File: src/rtl/audio_pkg.sv
// Shared I2S frame geometry for the tone player audio output path.
// Slot counts are fixed by the 32-bit-per-channel I2S framing used with the codec.
package audio_pkg;

  localparam int I2S_SLOTS_PER_FRAME   = 64;
  localparam int I2S_SLOTS_PER_CHANNEL = 32;
  localparam int I2S_DATA_DELAY        = 1;

  typedef enum logic {
    CH_LEFT  = 1'b0,
    CH_RIGHT = 1'b1
  } i2s_channel_e;

  function automatic int slot_clocks(input int bclk_div_log2);
    return 1 << (bclk_div_log2 + 1);
  endfunction

  function automatic int frame_clocks(input int bclk_div_log2);
    return I2S_SLOTS_PER_FRAME * slot_clocks(bclk_div_log2);
  endfunction

endpackage

File: src/rtl/amplitude_ramp.sv
// Saturating per-frame amplitude slew toward a target, used for click-free volume changes.
// amp_o shows the post-step value so the caller can latch it on the step edge itself.
module amplitude_ramp #(
  parameter int AMP_BITS  = 15,
  parameter int RAMP_STEP = 64
) (
  input  logic                clock,
  input  logic                reset,
  input  logic                step_i,
  input  logic [AMP_BITS-1:0] target_i,
  output logic [AMP_BITS-1:0] amp_o
);

  localparam logic [AMP_BITS:0] STEP_W = (AMP_BITS+1)'(RAMP_STEP);

  logic [AMP_BITS-1:0] amp_q, amp_d;
  logic [AMP_BITS:0]   up_w, dn_w, tgt_w;

  always_comb begin
    amp_d = amp_q;
    tgt_w = {1'b0, target_i};
    up_w  = {1'b0, amp_q} + STEP_W;
    dn_w  = {1'b0, amp_q} - STEP_W;
    if (step_i) begin
      // One bit of headroom: the top bit of dn_w flags an underflow past zero.
      if (amp_q < target_i) begin
        amp_d = (up_w > tgt_w) ? target_i : up_w[AMP_BITS-1:0];
      end else if (amp_q > target_i) begin
        amp_d = (dn_w[AMP_BITS] || (dn_w < tgt_w)) ? target_i : dn_w[AMP_BITS-1:0];
      end
    end
  end

  always_ff @(posedge clock) begin
    if (reset) begin
      amp_q <= '0;
    end else begin
      amp_q <= amp_d;
    end
  end

  assign amp_o = amp_d;

endmodule

File: src/rtl/tone_i2s_output.sv
// Square-wave tone to signed PCM with volume ramping, serialised as I2S (codec in slave mode).
// Same sample goes to both channels; all outputs are registered and reflect the current phase.
module tone_i2s_output
  import audio_pkg::*;
#(
  parameter int SAMPLE_BITS   = 16,
  parameter int VOLUME_BITS   = 4,
  parameter int BCLK_DIV_LOG2 = 3,
  parameter int RAMP_STEP     = 64
) (
  input  logic                   clock,
  input  logic                   reset,
  input  logic                   enable,
  input  logic                   sound,
  input  logic [VOLUME_BITS-1:0] volume,
  output logic                   aud_bclk,
  output logic                   aud_daclrck,
  output logic                   aud_dacdat,
  output logic                   sample_strobe,
  output logic [SAMPLE_BITS-1:0] sample_value
);

  localparam int AMP_BITS      = SAMPLE_BITS - 1;
  localparam int SLOT_LOG2     = BCLK_DIV_LOG2 + 1;
  localparam int SLOT_BITS     = $clog2(I2S_SLOTS_PER_FRAME);
  localparam int CH_SLOT_BITS  = $clog2(I2S_SLOTS_PER_CHANNEL);
  localparam int PHASE_BITS    = SLOT_BITS + SLOT_LOG2;
  localparam int VOL_SHIFT     = AMP_BITS - VOLUME_BITS;
  localparam logic [PHASE_BITS-1:0] LAST_PHASE =
    PHASE_BITS'(frame_clocks(BCLK_DIV_LOG2) - 1);

  logic [PHASE_BITS-1:0]   phase_q, phase_d;
  logic                    bclk_q, bclk_d;
  logic                    lrck_q, lrck_d;
  logic                    dat_q, dat_d;
  logic                    strobe_q, strobe_d;
  logic [SAMPLE_BITS-1:0]  sample_q, sample_d;
  logic [SAMPLE_BITS-1:0]  shreg_q, shreg_d;

  logic                    wrap;
  logic                    slot_start;
  logic [SLOT_BITS-1:0]    slot_d;
  logic [CH_SLOT_BITS-1:0] chan_slot;
  logic [AMP_BITS-1:0]     target;
  logic [AMP_BITS-1:0]     amp_new;
  logic [SAMPLE_BITS-1:0]  magnitude;

  assign wrap   = (phase_q == LAST_PHASE);
  assign target = enable ? (AMP_BITS'(volume) << VOL_SHIFT) : '0;

  amplitude_ramp #(
    .AMP_BITS  (AMP_BITS),
    .RAMP_STEP (RAMP_STEP)
  ) u_ramp (
    .clock    (clock),
    .reset    (reset),
    .step_i   (wrap),
    .target_i (target),
    .amp_o    (amp_new)
  );

  assign magnitude = {1'b0, amp_new};

  always_comb begin
    phase_d    = phase_q + 1'b1;
    slot_d     = phase_d[PHASE_BITS-1 -: SLOT_BITS];
    chan_slot  = slot_d[CH_SLOT_BITS-1:0];
    slot_start = (phase_d[SLOT_LOG2-1:0] == '0);

    bclk_d   = phase_d[SLOT_LOG2-1];
    lrck_d   = slot_d[SLOT_BITS-1] ? CH_RIGHT : CH_LEFT;
    strobe_d = wrap;
    sample_d = wrap ? (sound ? magnitude : -magnitude) : sample_q;

    dat_d   = dat_q;
    shreg_d = shreg_q;
    // Data moves only on BCLK falling edges; once the word has shifted out the
    // register is empty, so the unused tail slots naturally send zeros.
    if (slot_start) begin
      if (chan_slot == '0) begin
        dat_d   = 1'b0;
        shreg_d = sample_d;
      end else if (chan_slot < CH_SLOT_BITS'(I2S_DATA_DELAY)) begin
        dat_d = 1'b0;
      end else begin
        dat_d   = shreg_q[SAMPLE_BITS-1];
        shreg_d = {shreg_q[SAMPLE_BITS-2:0], 1'b0};
      end
    end
  end

  always_ff @(posedge clock) begin
    if (reset) begin
      phase_q  <= '0;
      bclk_q   <= 1'b0;
      lrck_q   <= 1'b0;
      dat_q    <= 1'b0;
      strobe_q <= 1'b0;
      sample_q <= '0;
      shreg_q  <= '0;
    end else begin
      phase_q  <= phase_d;
      bclk_q   <= bclk_d;
      lrck_q   <= lrck_d;
      dat_q    <= dat_d;
      strobe_q <= strobe_d;
      sample_q <= sample_d;
      shreg_q  <= shreg_d;
    end
  end

  assign aud_bclk      = bclk_q;
  assign aud_daclrck   = lrck_q;
  assign aud_dacdat    = dat_q;
  assign sample_strobe = strobe_q;
  assign sample_value  = sample_q;

endmodule

File: config.mk
export PLATFORM = ihp-sg13g2
export DESIGN_NAME = tone_i2s_output
export DESIGN_NICKNAME = d
export VERILOG_FILES = /design/src/rtl/audio_pkg.sv /design/src/rtl/amplitude_ramp.sv /design/src/rtl/tone_i2s_output.sv
export SDC_FILE = /design/constraint.sdc
export NUM_CORES = 1
export LEC_CHECK = 0
export ABC_AREA = 1
export ABC_CLOCK_PERIOD_IN_PS = 7500
export BUFFER_PORTS_ARGS = -buffer_cell sg13g2_buf_2
export CAP_MARGIN = 20
export CORE_MARGIN = 22
export CORE_UTILIZATION = 50
export CTS_BUF_LIST = sg13g2_buf_16
export CTS_CLUSTER_DIAMETER = 200
export DETAILED_ROUTE_END_ITERATION = 10
export PLACE_DENSITY_LB_ADDON = 0.1
export SETUP_SLACK_MARGIN = 0.02
export SLEW_MARGIN = 40
export SYNTH_ARGS = -nofsm -noshare
export SYNTH_HDL_FRONTEND = slang
export SYNTH_SLANG_ARGS = --single-unit
File: constraint.sdc
create_clock -name clock -period 7.5 [get_ports clock]
set_input_delay 2.25 -clock clock [delete_from_list [all_inputs] [get_ports clock]]
set_output_delay 2.25 -clock clock [all_outputs]
set_load 0.05 [all_outputs]
---- Word-level counts from Yosys, hierarchy flattened ----
Cells that the tools add are included.
cells by class
  muxes and demuxes ....................... 13
  $lt $le $gt $ge ......................... 5
  reductions and logical operators ........ 4
  equal/unequal tests ..................... 2
  add/subtract/negate cells ............... 4
operator list
  cell                                                                   number
  15-bit two-way mux                                                     6
  16-bit two-way mux                                                     4
  15-bit by 7-bit adder with 16-bit output (second input constant)       1
  16-bit by 15-bit > comparator with 1-bit output                        1
  16-bit by 15-bit < comparator with 1-bit output                        1
  15-bit negator with 16-bit output                                      1
  15-bit by 7-bit subtractor with 16-bit output (second input constant)  1
  15-bit > comparator                                                    1
  15-bit < comparator                                                    1
  10-bit by 1-bit adder with 10-bit output (second input constant)       1
  10-bit equality test (second input constant)                           1
  5-bit logical NOT                                                      1
  5-bit by 1-bit < comparator with 1-bit output (second input constant)  1
  4-bit logical NOT                                                      1
  1-bit two-way mux                                                      3
  2-bit != test (second input constant)                                  1
  2-bit AND reduction                                                    1
  1-bit logical OR                                                       1
storage, ports and cells
  input bits .............................. 8
  flip-flop bits (word level) ............. 61

---- Longest topological paths before layout ----
Gate-level depths: netlist of the first run.
  depth in word-level cells ............... 11
  mapped depth ............................ 26
  gate-level depth less buffers ........... 26

---- By module ----
From an unflattened synthesis of the first run, not the netlist that was laid out.
unflattened totals
  cells, all modules ...................... 620
  area total of the unflattened synthesis .. 7699.9 µm²
by module, submodules not included
  module           sequential area each (µm²)  instances  area an instance (µm²)  cells an instance
  tone_i2s_output  2155.5                      1          4185.8                  276
  amplitude_ramp   734.8                       1          3514.0                  344

---- Least setup slack after synthesis of the first run ----
OpenSTA, ideal clock, no wires.
  path type ............................... input-to-reg
  start point ............................. input port volume[3]
  end point ............................... register shreg_q[13]
  arrival ................................. 3.828 ns
  stages on the path ...................... 19
  setup slack ............................. 3.549 ns
  cells stage by stage .................... nand2_1 > inv_1 > nor2_1 > inv_1 > a21o_1 > buf_1 > nand2_2 > nand3_1 > buf_4 > nand2_2 > nand3_1 > nor3_2 > nand3_1 > nor2b_2 > nand2_2 > o21ai_1 > nand2_2 > nand2b_2 > o21ai_1
on the way
  word-level cells in the longest chain between the ends .. 11
  elaborated cells on any way between the ends .. 15
ends and longest elaborated chain
  item                                             line                    text
  from (decl)                                      tone_i2s_output.sv:15   input logic [VOLUME_BITS-1:0] volume,
  15-bit two-way mux (*)                           tone_i2s_output.sv:49   assign target = enable ? (AMP_BITS'(volume) << VOL_SHIFT) : '0;
  16-bit by 15-bit < comparator with 1-bit output  amplitude_ramp.sv:29    amp_d = (dn_w[AMP_BITS] || (dn_w < tgt_w)) ? target_i : dn_w[AMP_BITS-1:0];
  1-bit logical OR                                 amplitude_ramp.sv:29
  15-bit two-way mux                               amplitude_ramp.sv:29
  15-bit two-way mux                               amplitude_ramp.sv:28    end else if (amp_q > target_i) begin
  15-bit two-way mux (*)                           amplitude_ramp.sv:26    if (amp_q < target_i) begin
  15-bit two-way mux (*)                           amplitude_ramp.sv:24    if (step_i) begin
  15-bit negator with 16-bit output                tone_i2s_output.sv:73   sample_d = wrap ? (sound ? magnitude : -magnitude) : sample_q;
  16-bit two-way mux (*) (2 in series)             tone_i2s_output.sv:73
  16-bit two-way mux (*)                           tone_i2s_output.sv:80   if (chan_slot == '0) begin
  to (signal assigned)                             tone_i2s_output.sv:108  shreg_q <= shreg_d;
  to (decl)                                        tone_i2s_output.sv:38   logic [SAMPLE_BITS-1:0] shreg_q, shreg_d;
Mark *: on every way between the ends. The rest lies on a longest branch, timed or not.
A chain may end at the register's enable or synchronous reset.

---- Worst setup path after layout of the first run ----
  start point ............................. input port enable
  end point ............................... register shreg_q[15]
on the way
  word-level cells in the longest chain between the ends .. 11
  elaborated cells on any way between the ends .. 15
ends and longest elaborated chain
  item                                             line                   text
  from (decl)                                      tone_i2s_output.sv:13  input logic enable,
  15-bit two-way mux (*)                           tone_i2s_output.sv:49
  16-bit by 15-bit < comparator with 1-bit output  amplitude_ramp.sv:29
  1-bit logical OR                                 amplitude_ramp.sv:29
  15-bit two-way mux                               amplitude_ramp.sv:29
  15-bit two-way mux                               amplitude_ramp.sv:28
  15-bit two-way mux (*)                           amplitude_ramp.sv:26
  15-bit two-way mux (*)                           amplitude_ramp.sv:24
  15-bit negator with 16-bit output (*)            tone_i2s_output.sv:73
  16-bit two-way mux (*) (2 in series)             tone_i2s_output.sv:73
  16-bit two-way mux (*)                           tone_i2s_output.sv:80
Marks and branches as above.

==> results of run 1 <==
-- state kept, by name, indices dropped and copies added (netlist names) --
signal	cells
sample_value	16
shreg_q	16
u_ramp.amp_q	15
phase_q	10
aud_dacdat	1
sample_strobe	1
-- Yosys cell counts (all sizes together) --
cell type and n:
a21o 8, a21oi 44, a22oi 3, and2 7, and3 1, buf 18
dfrbpq 59, inv 50, nand2 101, nand2b 11, nand3 40, nand3b 1
nand4 5, nor2 58, nor2b 11, nor3 12, nor4 1, o21ai 32
tiehi 1, xnor2 15, xor2 3
-- path summary, 6_finish.rpt --
check                           cells past startpoint                        to  slack, ns                       start
worst min-delay path                                1     phase_q[0]$_SDFF_PP0_       0.27       phase_q[0]$_SDFF_PP0_
worst min register to register                      1     phase_q[0]$_SDFF_PP0_       0.27       phase_q[0]$_SDFF_PP0_
worst max-delay path                               21  shreg_q[15]$_SDFFE_PP0P_       3.22                      enable
worst max register to register                     19  shreg_q[15]$_SDFFE_PP0P_       4.66  u_ramp.amp_q[6]$_SDFF_PP0_
-- cell type report --
cell class / instances / area (µm²)
Inverter: 50 / 288.5
Clock inverter: 5 / 27.22
Tie cell: 59 / 428.2
Clock buffer: 17 / 771.1
Sequential cell: 59 / 2890
Multi-Input combinational cell: 353 / 3155
Fill cell: 700 / 4520
Timing Repair Buffer: 47 / 390.1
-- critical path: stages --
cell     delay (ns)
buf_2          0.07
nand2_1        0.08
inv_1          0.09
nand2_1        0.06
nand2_1        0.06
o21ai_1        0.05
nand2_1        0.08
nand3_1        0.05
nand2_2        0.11
nand2_2        0.11
nand3_1        0.23
nand3_1        0.10
nand3_1        0.17
nor3_2         0.17
nand3_1        0.18
nor2b_2        0.12
nand2_2        0.07
o21ai_1        0.13
nand2_1        0.07
nand3_1        0.04
nand2_1        0.06
-- layer usage --
metal	GRT usage (%)	wire [µm]	vias to the layer above
Metal1	-	-	1762
Metal2	17.84	6501	1440
Metal3	10.72	5088	70
Metal4	0	338	0
Metal5	0	0	-
-- power by group --
part	total (mW)	internal (mW)	switching, mW
sequential	0.428	0.428	0.000343
clock	0.444	0.328	0.116
combinational	0.0207	0.00486	0.0158
total	0.893	0.761	0.132
-- logic make-up (layout without fill, tap and decap cells) --
logic type	count (synthesis)	in the layout	synth area share [%]
simple gates	248	248	31.80
flops	59	59	44.51
xor+xnor	18	18	4.024
compound gates	87	87	12.77
other cells	1	59	0.1118
buf+inv	68	119	6.790
==> summary.txt, run 1 <==
Die
  • Tap Count: 0
  • Die area: 24950 µm²
  • Die height: about 160 µm
  • # IOs: 28
  • Core area: around 12000 µm²
  • Die W: about 160 µm
  • Initial Util: 52.07%
  • FP Rows: 29

Detailed routing
  • Via Count: 3272
  • Initial DRC count: roughly 180
  • ANT nets after route: 0
  • Via/cell ratio: between 5 and 6
  • Remaining DRCs: 0
  • Wire per inst: between 20 and 25 µm
  • Final WL: approximately 12000 µm
  • Drt pass-1 iters: 4

Clock tree
  • H-tree depth: 4
  • Clk slew on worst S/H paths: about 0.020 ns
  • CTS tree: done
  • Post-CTS setup buffer count: 0
  • Clk buf depth: 2
  • Clock Latency Late Sink: ~0.21 ns
  • PostCTS Resize Cnt: 0
  • Clk sinks: 59
  • Hold_buf cts: 0
  • Inserted Clock Buffers: 17
  • Clock root cell: buf_16

STA
  • Max Slew Vio Count: 0
  • Setup TNS: 0 ns
  • Final-report hold violation count: 0
  • RSZ-0062 raised after global routing: false
  • F_max: ~230 MHz
  • Slew @ Worst Pin: between 0.2 and 0.3 ns
  • Skew final: 0.007008 ns
  • Hold WS: between 0.2 and 0.3 ns
  • Max-fanout violation count: 1
  • Fin crit period: about 4.3 ns
  • Endpoints failing setup: 0
  • Final period util: 57.08%
  • Final setup margin: around 3.2 ns
  • Slew margin rel.: between 80% and 90%

Run status
  • Failing checks: fanout limit
  • Status: finished with violations

Global route
  • GRT Residual Overflow: 0
  • First-pass GRT wire length: 19290 µm
  • Initial antenna violation count: 0
  • GRT Total Usage: 6.928%
  • Pin count of the biggest net entering global routing: 17
  • Vias in the first global route: 3303

Setup path
  • Worst Path Required: 7.59 ns
  • Worst path arrival time: roughly 4.4 ns
  • Max FO, Critical Path: 8
  • Worst setup SP type: input pin
  • Critical path endpoint category: flop
  • Setup Crit Path Kind: input pin to flop

Flow run
  • Max Cap Viol: 0

Placement
  • Hpwl dp: 9414 µm
  • Placed instance area: approximately 7200 µm²
  • Placed instance count: approximately 570
  • # port buffers: 27
  • Final GP Congestion: ~0.50
  • Dpl ws: between 3 and 4 ns

Layout
  • Final core occ: 63.76%
  • Commonest non-fill, non-tap cell in the layout: nand2_1
  • N_diodes: 0
  • Fraction of final layout cells sized beyond drive strength 1: a little under an eighth
  • Net count, final: around 600
  • Final Cell Area: just under 8000 µm²
  • Area grow syn2layout: 22.44%
  • Layout Cells excl Fill: 590
  • Commonest non-fill, non-tap cells in the layout: nand2_1 (89), dfrbpq_1 (59), tiehi (59)

Synthesis
  • Yosys cell types: 31
  • Synthesized flop and latch total: 59
  • Share of the synthesized area in the top cell type: around 45%
  • Top post-synthesis cells by area: dfrbpq_1 (45%), nand2_1 (9.9%), nor2_1 (6.1%)
  • Mapped cell area: between 6000 and 7000 µm²
  • Yosys top cell by area: dfrbpq_1
  • Yosys warning count: 1
  • Mapped Cells: ~480
  • Post-Syn Area per Cell: about 14 µm²
  • Post-synthesis sequential area ratio: 44.51%

Pwr
  • Power per cell area: 112.3 nW/µm²
  • Total power: 0.8929 mW
  • Leak Pwr: about 320 nW
  • Maximum vdd ir drop: around 1200 µV

Hold path
  • Worst hold path class: flop to flop
Note: power is estimated with default switching activity, not from simulation.
==> run 2, diff against run 1 <==
- ABC_CLOCK_PERIOD_IN_PS: 7500 -> 3960
- clock period: 7.5 -> 3.96 ns (I/O delays scaled with it)
==> summary.txt, run 2 (synthesis gave the netlist of run 1 again) <==
Layout
  • Commonest non-fill, non-tap cells in the layout: nand2_1 (89), dfrbpq_1 (59), tiehi (59)
  • Net count, final: about 600
  • Final core occ: between 60% and 70%
  • N_diodes: 0
  • Area grow syn2layout: 22.44%
  • Final Cell Area: 7951 µm²
  • Fraction of final layout cells sized beyond drive strength 1: 11.86%
  • Commonest non-fill, non-tap cell in the layout: nand2_1

STA
  • Setup TNS: 0 ns
  • Slew @ Worst Pin: roughly 0.27 ns
  • RSZ-0062 raised after global routing: false
  • F_max: a little over 300 MHz
  • Endpoints failing setup: 0
  • Slew margin rel.: about nine tenths
  • Skew final: roughly 0.015 ns
  • Max-fanout violation count: 1
  • Hold WS: around 0.26 ns
  • Max Slew Vio Count: 0
  • Fin crit period: roughly 3.2 ns
  • Final period util: about 82%
  • Final-report hold violation count: 0

Pwr
  • Power per cell area: between 200 and 250 nW/µm²
  • Maximum vdd ir drop: 5326 µV
  • Leak Pwr: about 330 nW

Detailed routing
  • Drt pass-1 iters: 4
  • Remaining DRCs: 0
  • Via Count: roughly 3200
  • Wire per inst: between 15 and 20 µm
  • Initial DRC count: between 200 and 250
  • Via/cell ratio: 5.498
  • Final WL: approximately 12000 µm
  • ANT nets after route: 0

Run status
  • Status: finished with violations
  • Failing checks: fanout limit

Die
  • Die area: about 25000 µm²
  • Die W: 158.0 µm
  • # IOs: 28
  • Tap Count: 0
  • Core area: 12470 µm²
  • Die height: 158.0 µm
  • Initial Util: 52.07%
  • FP Rows: 29

Setup path
  • Setup Crit Path Kind: input pin to flop
  • FF-to-FF Start: u_ramp.amp_q[6]$_SDFF_PP0_
  • Worst path arrival time: 3.33 ns
  • Critical R2R Capture: shreg_q[15]$_SDFFE_PP0P_
  • Max FO, Critical Path: 8
  • Critical path endpoint category: flop
  • Worst setup SP type: input pin
  • R2r setup slk: about 1.1 ns
  • CP endpoint: shreg_q[15]$_SDFFE_PP0P_
  • Worst setup path start: enable
  • Worst Path Required: between 4 and 5 ns
  • Depth of the worst register-to-register path: 21

Placement
  • # port buffers: 27
  • Placed instance area: slightly above 7000 µm²
  • Final GP Congestion: between 0.4 and 0.5
  • Hpwl dp: just over 9000 µm

Global route
  • Initial antenna violation count: 0
  • GRT Residual Overflow: 0
  • Pin count of the biggest net entering global routing: 17
  • First-pass GRT wire length: a little under 20000 µm
  • Global routing Metal4 resource utilization: 0%
  • Most Crowded Layer GR: Metal2
  • Metal2 Use GR: 17.58%
  • GRT Total Usage: under 10%
  • Vias in the first global route: 3323
  • GR Layer Usage Metal3: 10.90%

Clock tree
  • Post-CTS setup buffer count: 0
  • Inserted Clock Buffers: 17
  • Clock Latency Late Sink: ~0.22 ns
  • Hold_buf cts: 0
  • CTS tree: done
  • Clock root cell: buf_16
  • PostCTS Resize Cnt: 0
  • Clk buf depth: 2
  • Clk sinks: 59
  • Clk slew on worst S/H paths: 0.02 ns
  • H-tree depth: 4

Flow run
  • Max Cap Viol: 0

Hold path
  • Worst hold path class: flop to flop
run 2: cell counts in the layout (fill, tap and decap cells not counted):
Identical to the previous run, type by type.
run 2: worst max-delay path: stages:
cell and delay, ns:
buf_2 0.07, nand2_1 0.08, inv_1 0.08, nand2_1 0.06
nand2_1 0.06, o21ai_1 0.05, nand2_1 0.08, nand3_1 0.06
nand2_2 0.11, nand2_2 0.12, nand3_1 0.23, nand3_1 0.10
nand3_1 0.17, nor3_2 0.18, nand3_1 0.18, nor2b_2 0.12
nand2_2 0.07, o21ai_1 0.15, nand2_1 0.08, nand3_1 0.05
nand2_1 0.05
run 2: cell type report:
| type | count | area [µm²] |
|---|---|---|
| Clock buffer | 17 | 771.1 |
| Clock inverter | 5 | 27.22 |
| Fill cell | 670 | 4520 |
| Inverter | 50 | 288.5 |
| Multi-Input combinational cell | 353 | 3155 |
| Sequential cell | 59 | 2890 |
| Tie cell | 59 | 428.2 |
| Timing Repair Buffer | 47 | 390.1 |
run 2: how the worst min path moves through the flow:
stage               cells after the start                  start               endpoint
CTS                                     1  phase_q[0]$_SDFF_PP0_  phase_q[0]$_SDFF_PP0_
global placement                        1  phase_q[0]$_SDFF_PP0_  phase_q[0]$_SDFF_PP0_
floorplan                               1  phase_q[0]$_SDFF_PP0_  phase_q[0]$_SDFF_PP0_
finish                                  1  phase_q[0]$_SDFF_PP0_  phase_q[0]$_SDFF_PP0_
detailed placement                      1  phase_q[0]$_SDFF_PP0_  phase_q[0]$_SDFF_PP0_
global route                            1  phase_q[0]$_SDFF_PP0_  phase_q[0]$_SDFF_PP0_
run 2: power breakdown:
| group | switching, mW | internal, mW |
|---|---|---|
| clock | 0.221 | 0.621 |
| combinational | 0.0295 | 0.00919 |
| sequential | 0.000678 | 0.810 |
run 2: through the flow:
| stage | instances | setup WS, ns | total power, mW |
|---|---|---|---|
| after detailed placement | 568 | 0.5719 | 0.8545 |
| after global placement | 568 | 0.6418 | 0.8547 |
| after global routing | 590 | 0.5386 | 1.737 |
| after floorplan | 539 | 1.071 | 0.8435 |
| final | 590 | 0.7177 | 1.692 |
| after CTS | 590 | 0.7933 | 1.704 |
run 2: metal layers:
layer	vias to the layer above	share of wire, %	wire [µm]
Metal5	-	0.0085	1
Metal4	2	3.0	354
Metal3	57	43	5082
Metal2	1425	54	6291
Metal1	1760	-	-
==> run 3, diff against run 2 <==
- ABC_CLOCK_PERIOD_IN_PS: 3960 -> 3390
- clock period: 3.96 -> 3.39 ns (I/O delays scaled with it)
==> summary.txt, run 3 (synthesis gave the netlist of run 1 again) <==
Detailed routing
  • WL Metal2: around 6400 µm
  • Via Count: around 3300
  • Via/cell ratio: about 5.5
  • DR WL Metal4: about 340 µm
  • Metal3 wire len: 5142 µm
  • Remaining DRCs: 0
  • ANT nets after route: 0
  • Drt pass-1 iters: 5
  • Wire per inst: around 20 µm
  • Initial DRC count: approximately 180
  • Final WL: ~12000 µm

Die
  • Die height: about 160 µm
  • Tap Count: 0
  • Initial Util: a little over half
  • Die area: around 25000 µm²
  • FP Rows: 29
  • # IOs: 28
  • Core area: approximately 12000 µm²
  • Die W: around 160 µm

Clock tree
  • Clk buf depth: 2
  • Inserted Clock Buffers: 17
  • H-tree depth: 4
  • Clk sinks: between 50 and 60
  • Hold_buf cts: 0
  • Clock root cell: buf_16
  • Clock Latency Late Sink: 0.21 ns
  • Clk slew on worst S/H paths: ~0.020 ns
  • CTS tree: done
  • PostCTS Resize Cnt: 0
  • Post-CTS setup buffer count: 0

STA
  • Endpoints failing setup: 0
  • Setup TNS: 0 ns
  • Fin crit period: just over 3 ns
  • Final period util: roughly 90%
  • Final-report hold violation count: 0
  • Slew margin rel.: around nine tenths
  • Max Slew Vio Count: 0
  • RSZ-0062 raised after global routing: false
  • Max-fanout violation count: 1
  • Slew @ Worst Pin: around 0.28 ns
  • Skew final: approximately 0.0070 ns
  • F_max: roughly 330 MHz

Setup path
  • Worst Path Required: approximately 3.5 ns
  • FF-to-FF Start: u_ramp.amp_q[6]$_SDFF_PP0_
  • Worst setup SP type: input pin
  • Setup Crit Path Kind: input pin to flop
  • Max FO, Critical Path: 8
  • Worst path arrival time: 3.13 ns
  • Critical path endpoint category: flop
  • Worst setup path start: enable

Global route
  • First-pass GRT wire length: ~19000 µm
  • Vias in the first global route: 3305
  • Initial antenna violation count: 0
  • Pin count of the biggest net entering global routing: 17
  • GRT Total Usage: a little under 7%
  • GRT Residual Overflow: 0

Pwr
  • Leak Pwr: 326.1 nW
  • Power per cell area: 248.6 nW/µm²
  • Maximum vdd ir drop: 6407 µV

Layout
  • Area occupied by multi-input gates: 3155 µm²
  • Commonest non-fill, non-tap cells in the layout: nand2_1 (89), dfrbpq_1 (59), tiehi (59)
  • Fill count: ~670
  • Net count, final: 595
  • Fraction of final layout cells sized beyond drive strength 1: 11.86%
  • Storage element area: roughly 2900 µm²
  • Commonest non-fill, non-tap cell in the layout: nand2_1
  • N_diodes: 0
  • Layout Cells excl Fill: a little under 600
  • Area grow syn2layout: 22.44%

Run status
  • Failing checks: fanout limit
  • Status: finished with violations

Placement
  • Hpwl dp: 9408 µm
  • # port buffers: 27
  • Placed instance count: around 570
  • Final GP Congestion: 0.4961

Hold path
  • Worst hold path class: flop to flop
  • HP Start: phase_q[0]$_SDFF_PP0_

Flow run
  • Max Cap Viol: 0
## run 3: cell counts in the layout (fill, tap and decap cells not counted)
Identical to the previous run, type by type.
## run 3: metal layers
layer / part of all wire [%] / global-route usage [%] / vias up
Metal5: 0.16 / 0 / -
Metal4: 2.8 / 0 / 2
Metal3: 43 / 10.90 / 66
Metal2: 54 / 17.69 / 1445
Metal1: - / - / 1760
## run 3: path summary, 6_finish.rpt
check | to | slack (ns) | cells past startpoint
worst max-delay path | shreg_q[15]$_SDFFE_PP0P_ | 0.35 | 21
worst min-delay path | phase_q[0]$_SDFF_PP0_ | 0.27 | 1
worst max register to register | shreg_q[15]$_SDFFE_PP0P_ | 0.56 | 21
worst min register to register | phase_q[0]$_SDFF_PP0_ | 0.27 | 1
## run 3: metrics by stage
step	hold WS (ns)	instance area [µm²]	setup slack, ns	power, mW	utilization, %
floorplan	0.2463	6915	0.6722	0.9853	-
CTS	0.2709	7951	0.3781	1.988	63.76
global placement	0.2588	7152	0.2428	0.9983	57.35
finish	0.2674	7951	0.3472	1.977	63.76
global route	0.2813	7951	0.1390	2.024	63.76
detailed placement	0.2638	7152	0.1427	0.9981	57.35
## run 3: final cells by class
| cell class | instances | share of cell area [%] |
|---|---|---|
| Inverter | 50 | 3.628 |
| Tie cell | 59 | 5.386 |
| Sequential cell | 59 | 36.35 |
| Clock inverter | 5 | 0.3423 |
| Multi-Input combinational cell | 353 | 39.69 |
| Timing Repair Buffer | 47 | 4.906 |
| Clock buffer | 17 | 9.699 |
## run 3: critical path, stage by stage
cell and delay, ns:
buf_2 0.07, nand2_1 0.08, inv_1 0.08, nand2_1 0.06, nand2_1 0.07, o21ai_1 0.05
nand2_1 0.08, nand3_1 0.06, nand2_2 0.11, nand2_2 0.11, nand3_1 0.23, nand3_1 0.10
nand3_1 0.17, nor3_2 0.18, nand3_1 0.18, nor2b_2 0.11, nand2_2 0.07, o21ai_1 0.13
nand2_1 0.07, nand3_1 0.04, nand2_1 0.06
## run 3: power breakdown
group | internal [mW] | switching, mW
Sequential | 0.947 | 0.000759
Clock | 0.726 | 0.258
Combinational | 0.0107 | 0.0347
